`src/rtl/ifp_pkg.sv`:
```
// Shared encodings and phase-length helpers for the ifp array sequencer.
package ifp_pkg;

  // PE phase encodings broadcast on state_o
  localparam logic [1:0] STOP_ST = 2'b00;
  localparam logic [1:0] COST_ST = 2'b01;
  localparam logic [1:0] ROOT_ST = 2'b10;
  localparam logic [1:0] SAVE_ST = 2'b11;

  // Data-type encodings
  localparam logic C8L16 = 1'b0;
  localparam logic C16L8 = 1'b1;

  // Per-PE register image: changed 1, seed 1, pred 4, label 8, complement 8, cost 8, bright 8
  localparam int unsigned SHIFT_BITS = 38;
  localparam int unsigned SAVE_BITS  = 4;

  typedef enum logic [1:0] {
    IDLE,
    LOAD,
    SWEEP,
    UNLOAD
  } fsm_state_e;

  function automatic int unsigned cost_len(input logic data_type);
    return (data_type == C16L8) ? 16 : 8;
  endfunction

  function automatic int unsigned root_len(input logic data_type);
    return (data_type == C8L16) ? 16 : 8;
  endfunction

endpackage

```
`src/rtl/ifp_sequencer_if.sv`:
```
// Broadcast control bundle between the sequencer and the ifp PE array.
interface ifp_sequencer_if;
  logic       run_o;
  logic [1:0] state_o;
  logic       direction_o;
  logic       carry_in_o;
  logic       mem_send_o;
  logic       mem_receive_o;
  logic [1:0] pathfunction_o;
  logic       neighborhood_o;
  logic       data_type_o;
  logic       activity_i;

  modport master (
    output run_o, state_o, direction_o, carry_in_o, mem_send_o, mem_receive_o,
    output pathfunction_o, neighborhood_o, data_type_o,
    input  activity_i
  );

  modport slave (
    input  run_o, state_o, direction_o, carry_in_o, mem_send_o, mem_receive_o,
    input  pathfunction_o, neighborhood_o, data_type_o,
    output activity_i
  );
endinterface

```
`src/rtl/ifp_bit_counter.sv`:
```
// Loadable down-counter with terminal-count flag; times shift and phase lengths.
module ifp_bit_counter #(
  parameter int unsigned WIDTH = 8
) (
  input  logic             clk_i,
  input  logic             rst_ni,
  input  logic             load_i,
  input  logic [WIDTH-1:0] load_val_i,
  output logic             tc_o
);

  logic [WIDTH-1:0] count;

  // Load has priority; otherwise count down and park at zero
  always_ff @(posedge clk_i or negedge rst_ni) begin
    if (!rst_ni) begin
      count <= '0;
    end else if (load_i) begin
      count <= load_val_i;
    end else if (count != '0) begin
      count <= count - 1'b1;
    end
  end

  assign tc_o = (count == '0);

endmodule

```
`src/rtl/ifp_sequencer.sv`:
```
// Sequencer for the ifp PE chain: shift image in, run propagation sweeps, shift results out.
module ifp_sequencer
  import ifp_pkg::*;
#(
  parameter int unsigned CHAIN_LEN = 4,
  parameter int unsigned ITER_W    = 8,
  parameter int unsigned ACT_LAT   = 2
) (
  input  logic              clk_i,
  input  logic              rst_ni,
  input  logic              start_i,
  input  logic              abort_i,
  input  logic [1:0]        cfg_pathfunction_i,
  input  logic              cfg_neighborhood_i,
  input  logic              cfg_data_type_i,
  input  logic [ITER_W-1:0] cfg_max_iter_i,
  output logic              busy_o,
  output logic              done_o,
  output logic              converged_o,
  output logic [ITER_W-1:0] iter_o,
  ifp_sequencer_if.master   pe
);

  localparam int unsigned SHIFT_CYCLES = SHIFT_BITS * CHAIN_LEN;
  localparam int unsigned CNT_W        = $clog2(SHIFT_CYCLES);
  localparam int unsigned LAT_W        = (ACT_LAT < 1) ? 1 : $clog2(ACT_LAT + 1);
  localparam logic [CNT_W-1:0] SHIFT_LOAD = CNT_W'(SHIFT_CYCLES - 1);

  fsm_state_e        fsm_q, fsm_d;
  logic [1:0]        state_d;
  logic              dir_d, run_d, carry_d, send_d, recv_d, done_d, conv_d;
  logic [ITER_W-1:0] iter_d, iter_sat, iter_lim;
  logic              cfg_latch, cnt_load, cnt_tc, leave_cost;
  logic [CNT_W-1:0]  cnt_val;
  logic [LAT_W-1:0]  post_cnt;
  logic              act_q, act_win, iter_start;

  ifp_bit_counter #(.WIDTH(CNT_W)) u_cnt (
    .clk_i      (clk_i),
    .rst_ni     (rst_ni),
    .load_i     (cnt_load),
    .load_val_i (cnt_val),
    .tc_o       (cnt_tc)
  );

  assign iter_sat   = (iter_o == '1) ? iter_o : iter_o + 1'b1;
  assign iter_lim   = (cfg_max_iter_i == '0) ? ITER_W'(1) : cfg_max_iter_i;
  assign act_win    = ((fsm_q == SWEEP) && (pe.state_o == COST_ST)) || (post_cnt != '0);
  assign iter_start = (fsm_q == SWEEP) && (pe.state_o == STOP_ST) && !pe.direction_o;

  // Next-state and phase sequencing; counter is loaded with (length-1) on each phase entry
  always_comb begin
    fsm_d      = fsm_q;
    state_d    = pe.state_o;
    dir_d      = pe.direction_o;
    run_d      = pe.run_o;
    carry_d    = 1'b0;
    send_d     = pe.mem_send_o;
    recv_d     = pe.mem_receive_o;
    done_d     = 1'b0;
    conv_d     = converged_o;
    iter_d     = iter_o;
    cfg_latch  = 1'b0;
    cnt_load   = 1'b0;
    cnt_val    = '0;
    leave_cost = 1'b0;
    case (fsm_q)
      IDLE: begin
        if (start_i) begin
          fsm_d     = LOAD;
          send_d    = 1'b1;
          iter_d    = '0;
          conv_d    = 1'b0;
          cfg_latch = 1'b1;
          cnt_load  = 1'b1;
          cnt_val   = SHIFT_LOAD;
        end
      end
      LOAD: begin
        if (cnt_tc) begin
          fsm_d    = SWEEP;
          send_d   = 1'b0;
          run_d    = 1'b1;
          state_d  = STOP_ST;
          dir_d    = 1'b0;
          cnt_load = 1'b1;
        end
      end
      SWEEP: begin
        if (cnt_tc) begin
          cnt_load = 1'b1;
          case (pe.state_o)
            STOP_ST: begin
              state_d = COST_ST;
              cnt_val = CNT_W'(cost_len(pe.data_type_o) - 1);
            end
            COST_ST: begin
              state_d    = ROOT_ST;
              carry_d    = 1'b1;
              leave_cost = 1'b1;
              cnt_val    = CNT_W'(root_len(pe.data_type_o) - 1);
            end
            ROOT_ST: begin
              state_d = SAVE_ST;
              cnt_val = CNT_W'(SAVE_BITS - 1);
            end
            SAVE_ST: begin
              state_d = STOP_ST;
              if (!pe.direction_o) begin
                dir_d = 1'b1;
              end else begin
                dir_d  = 1'b0;
                iter_d = iter_sat;
                if (!act_q || (iter_sat >= iter_lim)) begin
                  fsm_d   = UNLOAD;
                  run_d   = 1'b0;
                  recv_d  = 1'b1;
                  conv_d  = !act_q;
                  cnt_val = SHIFT_LOAD;
                end
              end
            end
          endcase
        end
      end
      UNLOAD: begin
        if (cnt_tc) begin
          fsm_d  = IDLE;
          recv_d = 1'b0;
          done_d = 1'b1;
        end
      end
      default: fsm_d = IDLE;
    endcase
    // Abort overrides whatever the case above decided, including a same-cycle start
    if (abort_i) begin
      fsm_d      = IDLE;
      state_d    = STOP_ST;
      dir_d      = 1'b0;
      run_d      = 1'b0;
      carry_d    = 1'b0;
      send_d     = 1'b0;
      recv_d     = 1'b0;
      done_d     = 1'b0;
      conv_d     = converged_o;
      iter_d     = iter_o;
      cfg_latch  = 1'b0;
      cnt_load   = 1'b0;
      leave_cost = 1'b0;
    end
  end

  // Registered FSM state and all outputs
  always_ff @(posedge clk_i or negedge rst_ni) begin
    if (!rst_ni) begin
      fsm_q             <= IDLE;
      busy_o            <= 1'b0;
      done_o            <= 1'b0;
      converged_o       <= 1'b0;
      iter_o            <= '0;
      pe.run_o          <= 1'b0;
      pe.state_o        <= STOP_ST;
      pe.direction_o    <= 1'b0;
      pe.carry_in_o     <= 1'b0;
      pe.mem_send_o     <= 1'b0;
      pe.mem_receive_o  <= 1'b0;
      pe.pathfunction_o <= '0;
      pe.neighborhood_o <= 1'b0;
      pe.data_type_o    <= 1'b0;
    end else begin
      fsm_q            <= fsm_d;
      busy_o           <= (fsm_d != IDLE);
      done_o           <= done_d;
      converged_o      <= conv_d;
      iter_o           <= iter_d;
      pe.run_o         <= run_d;
      pe.state_o       <= state_d;
      pe.direction_o   <= dir_d;
      pe.carry_in_o    <= carry_d;
      pe.mem_send_o    <= send_d;
      pe.mem_receive_o <= recv_d;
      if (cfg_latch) begin
        pe.pathfunction_o <= cfg_pathfunction_i;
        pe.neighborhood_o <= cfg_neighborhood_i;
        pe.data_type_o    <= cfg_data_type_i;
      end
    end
  end

  // Post-COST acceptance window covering the PE passage-register latency
  always_ff @(posedge clk_i or negedge rst_ni) begin
    if (!rst_ni) begin
      post_cnt <= '0;
    end else if (abort_i) begin
      post_cnt <= '0;
    end else if (leave_cost) begin
      post_cnt <= LAT_W'(ACT_LAT);
    end else if (post_cnt != '0) begin
      post_cnt <= post_cnt - 1'b1;
    end
  end

  // Sticky per-iteration activity flag
  always_ff @(posedge clk_i or negedge rst_ni) begin
    if (!rst_ni) begin
      act_q <= 1'b0;
    end else if (iter_start) begin
      act_q <= 1'b0;
    end else if (act_win && pe.activity_i) begin
      act_q <= 1'b1;
    end
  end

endmodule

```
`src/flat_wrapper.sv`:
```
// flat-port wrapper written by rule: the top's interface ports become plain ports
module ifp_sequencer_flat import ifp_pkg::*;
#(
  parameter int unsigned CHAIN_LEN = 4,
  parameter int unsigned ITER_W    = 8,
  parameter int unsigned ACT_LAT   = 2
)
  (clk_i, rst_ni, start_i, abort_i, cfg_pathfunction_i, cfg_neighborhood_i, cfg_data_type_i, cfg_max_iter_i, busy_o, done_o, converged_o, iter_o, pe_run_o, pe_state_o, pe_direction_o, pe_carry_in_o, pe_mem_send_o, pe_mem_receive_o, pe_pathfunction_o, pe_neighborhood_o, pe_data_type_o, pe_activity_i);
  ifp_sequencer_if pe_i ();
  input  logic clk_i;
  input  logic rst_ni;
  input  logic start_i;
  input  logic abort_i;
  input  logic [1:0] cfg_pathfunction_i;
  input  logic cfg_neighborhood_i;
  input  logic cfg_data_type_i;
  input  logic [ITER_W-1:0] cfg_max_iter_i;
  output logic busy_o;
  output logic done_o;
  output logic converged_o;
  output logic [ITER_W-1:0] iter_o;
  output wire logic [$bits(pe_i.run_o)-1:0] pe_run_o;
  output wire logic [$bits(pe_i.state_o)-1:0] pe_state_o;
  output wire logic [$bits(pe_i.direction_o)-1:0] pe_direction_o;
  output wire logic [$bits(pe_i.carry_in_o)-1:0] pe_carry_in_o;
  output wire logic [$bits(pe_i.mem_send_o)-1:0] pe_mem_send_o;
  output wire logic [$bits(pe_i.mem_receive_o)-1:0] pe_mem_receive_o;
  output wire logic [$bits(pe_i.pathfunction_o)-1:0] pe_pathfunction_o;
  output wire logic [$bits(pe_i.neighborhood_o)-1:0] pe_neighborhood_o;
  output wire logic [$bits(pe_i.data_type_o)-1:0] pe_data_type_o;
  input wire logic [$bits(pe_i.activity_i)-1:0] pe_activity_i;
  assign pe_run_o = pe_i.run_o;
  assign pe_state_o = pe_i.state_o;
  assign pe_direction_o = pe_i.direction_o;
  assign pe_carry_in_o = pe_i.carry_in_o;
  assign pe_mem_send_o = pe_i.mem_send_o;
  assign pe_mem_receive_o = pe_i.mem_receive_o;
  assign pe_pathfunction_o = pe_i.pathfunction_o;
  assign pe_neighborhood_o = pe_i.neighborhood_o;
  assign pe_data_type_o = pe_i.data_type_o;
  assign pe_i.activity_i = pe_activity_i;
  ifp_sequencer #(.CHAIN_LEN(CHAIN_LEN), .ITER_W(ITER_W), .ACT_LAT(ACT_LAT)) u_core (.clk_i(clk_i), .rst_ni(rst_ni), .start_i(start_i), .abort_i(abort_i), .cfg_pathfunction_i(cfg_pathfunction_i), .cfg_neighborhood_i(cfg_neighborhood_i), .cfg_data_type_i(cfg_data_type_i), .cfg_max_iter_i(cfg_max_iter_i), .busy_o(busy_o), .done_o(done_o), .converged_o(converged_o), .iter_o(iter_o), .pe(pe_i));
endmodule
```
`config.mk`:
```
export PLATFORM = ihp-sg13g2
export DESIGN_NAME = ifp_sequencer_flat
export DESIGN_NICKNAME = d
export VERILOG_FILES = /design/src/rtl/ifp_pkg.sv /design/src/rtl/ifp_sequencer_if.sv /design/src/rtl/ifp_bit_counter.sv /design/src/rtl/ifp_sequencer.sv /design/src/flat_wrapper.sv
export SDC_FILE = /design/constraint.sdc
export NUM_CORES = 1
export LEC_CHECK = 0
export BUFFER_PORTS_ARGS = -buffer_cell sg13g2_buf_2
export CAP_MARGIN = 5
export CORE_MARGIN = 20
export CORE_UTILIZATION = 40
export CTS_BUF_LIST = sg13g2_buf_8
export DETAILED_ROUTE_END_ITERATION = 10
export GPL_TIMING_DRIVEN = 0
export PLACE_DENSITY = 0.64
export SYNTH_ARGS = -nofsm -noshare
export SYNTH_HDL_FRONTEND = slang
export SYNTH_SLANG_ARGS = --single-unit
export TNS_END_PERCENT = 30
```
`constraint.sdc`:
```
create_clock -name clk_i -period 2.5 [get_ports clk_i]
set_input_delay 0.125 -clock clk_i [delete_from_list [all_inputs] [get_ports clk_i]]
set_output_delay 0.125 -clock clk_i [all_outputs]
set_load 0.005 [all_outputs]
```
**After elaboration in Yosys (flattened, before gate mapping)**

Cells that the tools add are included.

- Register bits after elaboration: 35
- Bits of input ports: 17
- Output and inout port bits: 22
- Logic and storage cells: 149

- $add $sub $neg: 5
- Order comparisons: 1
- Eq/ne operators: 19
- Mux-type cells: 76
- Bitwise logic cells: 1
- Reductions and logical operators: 30

Operator list:

| operator | number |
|---|---|
| 2-to-1 mux 8 bit | 12 |
| 2-to-1 mux 1 bit | 36 |
| case mux 8 bit (2 select lines) | 2 |
| case mux 8 bit (4 select lines) | 1 |
| 2-to-1 mux 2 bit | 14 |
| subtractor 8 x 1 -> 8 bit (second input constant) | 3 |
| AND reduction 6 bit | 3 |
| zero test 8 bit | 2 |
| case mux 2 bit (4 select lines) | 2 |
| != test 3 x 2 -> 1 bit (second input constant) | 4 |
| case mux 1 bit (2 select lines) | 6 |
| nonzero test 3 bit | 4 |
| 2-to-1 mux 5 bit | 2 |
| nonzero test 2 bit | 5 |
| != test 3 bit (second input constant) | 3 |
| adder 8 x 1 -> 8 bit (second input constant) | 1 |
| == test 2 bit (second input constant) | 4 |
| == test 8 bit (second input constant) | 1 |
| greater-or-equal comparator 8 bit | 1 |
| nonzero test 8 bit | 1 |
| AND reduction 7 bit | 1 |
| != test 2 bit (second input constant) | 3 |
| AND reduction 3 bit | 2 |
| == test 2 x 1 -> 1 bit (second input constant) | 2 |
| 10 further kinds | 17 |

**Longest topological paths before layout**

Gate-level depths: netlist (run 1).

- Depth after elaboration: 11
- Mapped depth: 9
- Depth with buffers taken out: 7

**Modules after synthesis**

A second synthesis (run 1) with hierarchy kept.

- Cell total of the unflattened synthesis: 264
- Area, all modules: 3,916.8 µm²

Modules (own cells, without submodules):

| module | times used | cells an instance | area each (µm²) | seq. area each (µm²) |
|---|---|---|---|---|
| ifp_sequencer | 1 | 218 | 3,125.8 | 1,322.7 |
| ifp_bit_counter | 1 | 46 | 791.0 | 391.9 |

**Least setup slack after synthesis (run 1)**

No wires, ideal clock.

- Path kind: reg2reg
- Start point: reg u_core.iter_o[2]
- End point: reg u_core.converged_o
- Setup time: 122 ps
- Data arrival time: 1,237 ps
- Required time: 2,378 ps
- Slack: 1,141 ps
- Cell stages (with the launch flop): 10
- Buffers on the path: 2
- Period minus slack after synthesis: 1,359 ps
- Path through: dfrbpq_1 buf_8 nand4_1 buf_4 o21ai_1 and4_1 nand4_1 o21ai_1 a21oi_1 mux2_1

- Cells in the longest elaborated chain, start to end: 6
- Elaborated cells between the ends (all ways): 7
- Classes of those cells: 1 x add/sub; 1 x order compare; 2 x eq/ne; 1 x mux; 2 x reduce/logical

RTL lines:

| item | line | source |
|---|---|---|
| from (decl) | ifp_sequencer.sv:20 | `output logic [ITER_W-1:0] iter_o,` |
| from (signal assigned) | ifp_sequencer.sv:175 | `iter_o <= iter_d;` |
| adder 8 x 1 -> 8 bit / == test 8 bit (equally long branches) | ifp_sequencer.sv:46 | `assign iter_sat = (iter_o == '1) ? iter_o : iter_o + 1'b1;` |
| 2-to-1 mux 8 bit (*) | ifp_sequencer.sv:46 |  |
| greater-or-equal comparator 8 bit (*) | ifp_sequencer.sv:114 | `if (!act_q \|\| (iter_sat >= iter_lim)) begin` |
| logical OR 1 bit (*) | ifp_sequencer.sv:114 |  |
| != test 2 bit (no source line) (*) | n/a |  |
| AND reduction 7 bit (no source line) (*) | n/a |  |
| to (signal assigned) | ifp_sequencer.sv:174 | `converged_o <= conv_d;` |
| to (decl) | ifp_sequencer.sv:19 | `output logic converged_o,` |

Every way passes the cells marked *; elsewhere a longest branch is shown, timed or not.
A chain may end at the register's enable or synchronous reset.

**Final worst setup path (run 1)**

- Start point: reg u_core.iter_o[0]
- End point: reg u_core.u_cnt.count[2]

- Cells in the longest elaborated chain, start to end: 10
- Elaborated cells between the ends (all ways): 11
- Classes of those cells: 1 x add/sub; 1 x order compare; 1 x eq/ne; 7 x mux; 1 x reduce/logical

RTL lines:

| item | line | source |
|---|---|---|
| adder 8 x 1 -> 8 bit / == test 8 bit (equally long branches) | ifp_sequencer.sv:46 |  |
| 2-to-1 mux 8 bit (*) | ifp_sequencer.sv:46 |  |
| greater-or-equal comparator 8 bit (*) | ifp_sequencer.sv:114 |  |
| logical OR 1 bit (*) | ifp_sequencer.sv:114 |  |
| 2-to-1 mux 8 bit (*) | ifp_sequencer.sv:114 |  |
| 2-to-1 mux 8 bit (*) | ifp_sequencer.sv:109 | `if (!pe.direction_o) begin` |
| case mux 8 bit (4 select lines) (*) | ifp_sequencer.sv:92 | `case (pe.state_o)` |
| 2-to-1 mux 8 bit (*) | ifp_sequencer.sv:90 | `if (cnt_tc) begin` |
| case mux 8 bit (2 select lines) (*) | ifp_sequencer.sv:67 | `case (fsm_q)` |
| 2-to-1 mux 8 bit (*) | ifp_bit_counter.sv:18 | `end else if (load_i) begin` |
| to (signal assigned) | ifp_bit_counter.sv:19 | `count <= load_val_i;` |
| to (signal assigned) | ifp_bit_counter.sv:21 | `count <= count - 1'b1;` |
| to (decl) | ifp_bit_counter.sv:12 | `logic [WIDTH-1:0] count;` |

Marked as above.

==> impl_metrics.tcl, run 1 <==
set metrics [dict create \
    ctsRootBufferMaster "buf_8" \
    yosysTopAreaCellShare 0.443 \
    io_buffers 38 \
    finalMaxSlewViolations 0 \
    hp-class "in2reg" \
    hold_buffers 0 \
    critPathKind "reg2reg" \
    powerDensity_nw_per_um2 330 \
    cp_num_buf_inv 4 \
    worstPathRequired_ns 2.55 \
    drive_gt1_frac 0.163 \
    critPathMaxStageDelay_ns 0.24 \
    ant_nets 0 \
    p_comb_frac 0.125 \
    peakVddDrop_uv 2920 \
    route.detailed.drc 0 \
    hold_start "cfg_pathfunction_i[0]" \
    gp_congestion 0.484 \
    die_h_um 138 \
    num-fill-cells 570 \
    r2r_end "u_core.u_cnt.count[2]$_DFFE_PN0P_" \
    grt_setup_unrepaired "no" \
    synthDistinctLibCells 30 \
    finalNonFillerCells 332 \
    h-tree-depth 3 \
    status "complete, no violations" \
    worstPathArrival_ns 1.91 \
    startpoint "u_core.iter_o[0]$_DFFE_PN0P_" \
    p_int_mw 1.22 \
    synth-seq-area-share 0.443 \
    grt_pass1_vias 2093 \
    fp-row-count 25 \
    initial_utilization 0.418 \
    post_drt_wl_per_cell_um 23.6 \
    syn-instance-count 261 \
    worstSetupStartpointType "register" \
    vias 2029 \
    setup_viol 0 \
    clk_path_buf_depth 2 \
    dp_hpwl_um 6060 \
    path_depth 11 \
    period_share 0.746 \
    tns_ns 0 \
    maxSlewHeadroom 0.843 \
    r2r_cells 11 \
    grt_pass1_wl_um 12700 \
    skew_ns 0.00105 \
    fin_nets 346 \
    io-pin-count 39 \
    clk_latency_ns 0.17 \
    fmax_ghz 0.536 \
    tightest_slew_ns 0.394 \
    ys.flop_type "dfrbpq_1" \
    slowest_stage "o21ai_1" \
    cts-buffers-inserted 9 \
    die_x_um 138 \
    drt-vias-per-instance 6.11 \
    dpl.cell_count 318 \
    core_um2 9250 \
    synth_common_cells "dfrbpq_1, o21ai_1, a21oi_1" \
    fanout_violations 0 \
    tap-cell-count 0 \
    p_sw_mw 0.291 \
    syn_to_final_growth_pct 18.7 \
    die_area_um2 19100 \
    pwr-share-seq 0.595 \
    crit_end "u_core.u_cnt.count[2]$_DFFE_PN0P_" \
    antennaDiodeCount 0 \
    swShare 0.192 \
    period_minus_slack_ns 1.87 \
    clk_pin_slew_worst_paths_ns 0.03 \
    grt_start_max_net_pins 9 \
    seqCellArea_um2 1710 \
    syn_nets 278 \
    cp_top_family "compound AO/OA/AOI/OAI gates" \
    ys_ff_latch 35 \
    path_cells "buf_8 > buf_1 > nand4_1 > buf_4 > buf_1 > o21ai_1 > and4_1 > nand4_1 > o21ai_1 > a21oi_1 > nand3_1" \
    postCtsSetupBuffers 0 \
    grt_usage 0.0580 \
    ys.warnings.count 1 \
    cp_max_fo 8 \
    finalPower_mw 1.51 \
    overflow 0 \
    clockPowerShare 0.280 \
    rr_startpoint "u_core.iter_o[0]$_DFFE_PN0P_" \
    reg2reg_slack_ns 0.63 \
    critPathCaptureType "register" \
    synth_area_um2 3870 \
    cts_sinks 35 \
    antenna_found_initial 0 \
    drt-total-wl_um 7830 \
    maxCapViolCount 0 \
    multi_input_area_um2 1930 \
    synth_area_leaders "dfrbpq_1, o21ai_1, a21oi_1, nand3_1, nor2_1" \
    drt_iter0_markers 57 \
    synth_area_leader_cell "dfrbpq_1" \
    syn_avg_cell_area_um2 14.8 \
    cts_tree "built" \
    dr.pass1.iters 4 \
    cts_resized 0 \
    hold_viol 0 \
    power_leakage_nw 309 \
]
## how the worst min path moves through the flow
stage	end	slack [ns]	cells past startpoint
after floorplan	u_core.act_q$_DFFE_PN0P_	0.22	0
after global placement	u_core.pe.mem_receive_o$_DFFE_PN0P_	0.28	2
after detailed placement	u_core.iter_o[6]$_DFFE_PN0P_	0.28	2
after CTS	u_core.pe.data_type_o$_DFFE_PN0P_	0.13	2
after global routing	u_core.pe.neighborhood_o$_DFFE_PN0P_	0.13	2
final	u_core.pe.pathfunction_o[0]$_DFFE_PN0P_	0.14	2
## flip-flops by register name (all words and copies together) (netlist names), 2 cells and up
register	count
u_core.fsm_q	2
u_core.pe.state_o	2
u_core.iter_o	8
u_core.post_cnt	2
u_core.pe.pathfunction_o	2
u_core.u_cnt.count	8
## layout by cell type, fill, tap and decap left out
cell type  synthesis  routed
and4_1             2       2
nand3b_1           1       1
nand3_1           16      16
xor2_1             4       4
dfrbpq_1          35      35
nor4_1             7       7
nand4_1            6       6
nor2_2             1       1
nand2_1           14      14
and2_1            10      10
mux2_1             7       7
nor2_1            18      18
buf_2              1      39
nand2b_1          10      10
or2_1              3       3
a21o_1             6       6
nor3_1            10      10
a21oi_1           26      26
buf_8              2      11
buf_1              9      28
nor4_2             1       1
nand2_2            1       1
inv_1             16      21
o21ai_1           35      35
xnor2_1            1       1
a221oi_1           3       3
buf_4              1       1
a22oi_1            4       4
nor2b_1            8       8
and3_1             3       3
## layer usage
metal / share of wire / track usage / wire, um
Metal2: 0.53 / 0.139 / 4190
Metal3: 0.46 / 0.0976 / 3600
Metal4: 0.0059 / 0 / 46
Metal5: 0 / 0 / 0
## power groups by stage
stage	clock network, mW	logic, mW	registers (mW)
after floorplan	0	0.126	0.899
after global placement	0	0.181	0.906
after detailed placement	0	0.188	0.907
after CTS	0.437	0.190	0.901
after global routing	0.459	0.211	0.906
final	0.424	0.189	0.900
## stage by stage
| stage | area (um2) | hold slack [ns] | setup WS, ns | utilization |
|---|---|---|---|---|
| floorplan | 3870 | 0.222 | 1.14 | - |
| global placement | 4210 | 0.281 | 0.948 | 0.455 |
| detailed placement | 4350 | 0.276 | 0.658 | 0.470 |
| CTS | 4590 | 0.130 | 0.645 | 0.496 |
| global route | 4590 | 0.126 | 0.491 | 0.496 |
| finish | 4590 | 0.142 | 0.634 | 0.496 |
## area by class of cell
type,count,area share
Timing Repair Buffer,57,0.105
Clock inverter,5,0.00593
Multi-Input combinational cell,197,0.421
Sequential cell,35,0.374
Inverter,16,0.0190
Buffer,13,0.0296
Clock buffer,9,0.0462
## cell families (layout without fill, tap and decap cells)
group / Yosys count / in the layout / share of synthesized area
flip-flops: 35 / 35 / 0.443
AND/OR/NAND/NOR: 111 / 111 / 0.262
XOR/XNOR: 5 / 5 / 0.0188
AO/OA/AOI/OAI: 74 / 74 / 0.185
multiplexers: 7 / 7 / 0.0328
buffers and inverters: 29 / 100 / 0.0577
No activity file was read; power rests on OpenSTA's default activity.
==> run 2: changes to the inputs <==
- ABC_AREA: unset -> 1
- PLACE_DENSITY: 0.64 -> 0.65
- clock period: 2.5 -> 1.9 ns (I/O delays scaled with it)
==> run 2 against run 1 <==
  * Sequential power up 36%
  * Hold slack worse by 0.036 ns
  * Wire length down 14%
  * Register-to-register slack worse by 0.46 ns
  * Core utilization up 2.5 points
  * Die area down 7.4%
  * Combinational power up 60%
  * Clock skew up 0.0012 ns
  * Non-clock buffer count down 14
  * Cell area down 8.6%
==> impl_metrics.tcl, run 2 <==
set metrics [dict create \
    die_h_um 133 \
    period_minus_slack_ns 1.73 \
    dp_hpwl_um 5240 \
    synthDistinctLibCells 27 \
    dp_slack_ns -0.0634 \
    synth_area_leaders "dfrbpq_1, nand2_1, inv_1, nand3_1, nor2_1" \
    ys.flop_type "dfrbpq_1" \
    syn_nets 253 \
    tap-cell-count 0 \
    gp_congestion 0.478 \
    worstPathArrival_ns 1.76 \
    skew_ns 0.00226 \
    hold_viol 0 \
    synth_area_leader_cell "dfrbpq_1" \
    dr.pass1.iters 4 \
    cp_max_fo 8 \
    drt-vias-per-instance 5.57 \
    vias 1681 \
    route.detailed.drc 0 \
    synth_common_cells "inv_1, dfrbpq_1, nand2_1" \
    worstSetupStartpointType "register" \
    status "complete, no violations" \
    tightest_slew_ns 0.242 \
    setup_viol 0 \
    ctsRootBufferMaster "buf_8" \
    period_share 0.909 \
    critPathCaptureType "register" \
    io-pin-count 39 \
    multi_input_area_um2 1510 \
    syn_avg_cell_area_um2 14.7 \
    grt_usage 0.0537 \
    final_common_cell "inv_1" \
    cts-buffers-inserted 9 \
    drive_gt1_frac 0.255 \
    fin_nets 316 \
    maxSlewHeadroom 0.904 \
    fin_hold_ws_ns 0.107 \
    drt_iter0_markers 59 \
    setup_slack_ns 0.174 \
    maxCapViolCount 0 \
    finalMaxSlewViolations 0 \
    antennaDiodeCount 0 \
    seqCellArea_um2 1720 \
    fin_area_um2 4190 \
    finalPower_mw 2.09 \
    drt-total-wl_um 6720 \
    grt_start_max_net_pins 9 \
    syn_to_final_growth_pct 20.9 \
    io_buffers 37 \
    synth-seq-area-share 0.494 \
    grt_pass1_wl_um 10500 \
    syn-instance-count 236 \
    core_um2 8050 \
    final_cell_mix "inv_1, buf_2, dfrbpq_1" \
    power_leakage_nw 259 \
    peakVddDrop_uv 9580 \
    fp-row-count 23 \
    worstPathRequired_ns 1.94 \
    post_drt_wl_per_cell_um 22.3 \
    grt_pass1_vias 1738 \
    postPlaceCellArea_um2 3860 \
    fanout_violations 0 \
    yosysTopAreaCellShare 0.494 \
    cts_sinks 35 \
    clk_pin_slew_worst_paths_ns 0.03 \
    critPathKind "reg2reg" \
    top_regs "u_core.iter_o (8), u_core.u_cnt.count (8)" \
    synth_area_um2 3470 \
    num-fill-cells 488 \
    overflow 0 \
    ys_ff_latch 35 \
    ys.warnings.count 1 \
    initial_utilization 0.431 \
    antenna_found_initial 0 \
    ant_nets 0 \
    h-tree-depth 3 \
    yosysMostFrequentCell "inv_1" \
    fmax_ghz 0.579 \
    die_x_um 133 \
    die_area_um2 17700 \
    cts_tree "built" \
    powerDensity_nw_per_um2 499 \
    clk_path_buf_depth 2 \
    clk_latency_ns 0.17 \
    hold_buffers 0 \
    hp-class "in2async" \
]
## run 2: cell count changes after synthesis, moves of 6 or more
cell     change
inv_1       +21
o21ai_1     -17
nand2_1     +15
a21oi_1     -11
and2_1       -9
nor2b_1      -8
buf_1        -7
nand2_2      +6
nor2_1       +6
## run 2: logic make-up (layout without fill, tap and decap cells)
group,after synthesis,after routing,share of synthesized area
AOI/OAI and AO/OA,39,39,0.107
muxes,6,6,0.0314
buffers and inverters,43,109,0.0743
DFF,35,35,0.494
xor gates and xnor gates,5,5,0.0209
and+or+nand+nor,108,108,0.273
## run 2: metrics by stage
stage | util | TNS [ns] | cells
floorplan | - | 0 | 236
global placement | 0.472 | 0 | 273
detailed placement | 0.480 | -0.232 | 281
CTS | 0.510 | 0 | 296
global route | 0.521 | -0.0107 | 302
finish | 0.521 | 0 | 302
## run 2: worst max-delay path: stages (launching register included)
cell and delay [ns]:
dfrbpq_1 0.23, inv_1 0.12, nor2_2 0.20, inv_2 0.13, nor2_1 0.13, a21oi_1 0.11, a221oi_1 0.11, buf_2 0.14
buf_2 0.10, buf_1 0.16, nand3_1 0.10, o21ai_1 0.06
## run 2: final cells by class
class	count	share of cell area
Sequential cell	35	0.410
Multi-Input combinational cell	158	0.361
Timing Repair Buffer	52	0.110
Inverter	39	0.0528
Clock buffer	9	0.0506
Buffer	4	0.00952
Clock inverter	5	0.00649
## run 2: final timing paths
| path | slack (ns) | end | cells past startpoint | startpoint |
|---|---|---|---|---|
| setup reg to reg | 0.17 | u_core.iter_o[7]$_DFFE_PN0P_ | 11 | u_core.fsm_q[1]$_DFF_PN0_ |
| max in group asynchronous | 1.25 | u_core.iter_o[7]$_DFFE_PN0P_ | 3 | rst_ni |
| hold reg to reg | 0.27 | u_core.post_cnt[0]$_DFFE_PN0P_ | 1 | u_core.post_cnt[0]$_DFFE_PN0P_ |
| min in group clk_i | 0.11 | u_core.act_q$_DFFE_PN0P_ | 3 | pe_activity_i |
| hold / removal | 0.11 | u_core.pe.run_o$_DFFE_PN0P_ | 1 | rst_ni |
| setup / recovery | 0.17 | u_core.iter_o[7]$_DFFE_PN0P_ | 11 | u_core.fsm_q[1]$_DFF_PN0_ |
## run 2: per-layer routing
layer / routed length, um / GRT usage / vias up
Metal1: - / - / 922
Metal2: 3780 / 0.137 / 739
Metal3: 2860 / 0.0846 / 20
Metal4: 81 / 0.000267 / 0
Metal5: 0 / 0 / -
## run 2: power breakdown
group / switching, mW / internal (mW) / total [mW]
registers: 0.0551 / 1.17 / 1.22
logic: 0.160 / 0.141 / 0.302
clock network: 0.212 / 0.355 / 0.567
## run 2: repair_timing
action / in CTS / in global routing
pin swaps: 1 / 3
gates resized for setup: 0 / 12
setup buffers: 1 / 6
setup endpoints to repair: 10 / 16
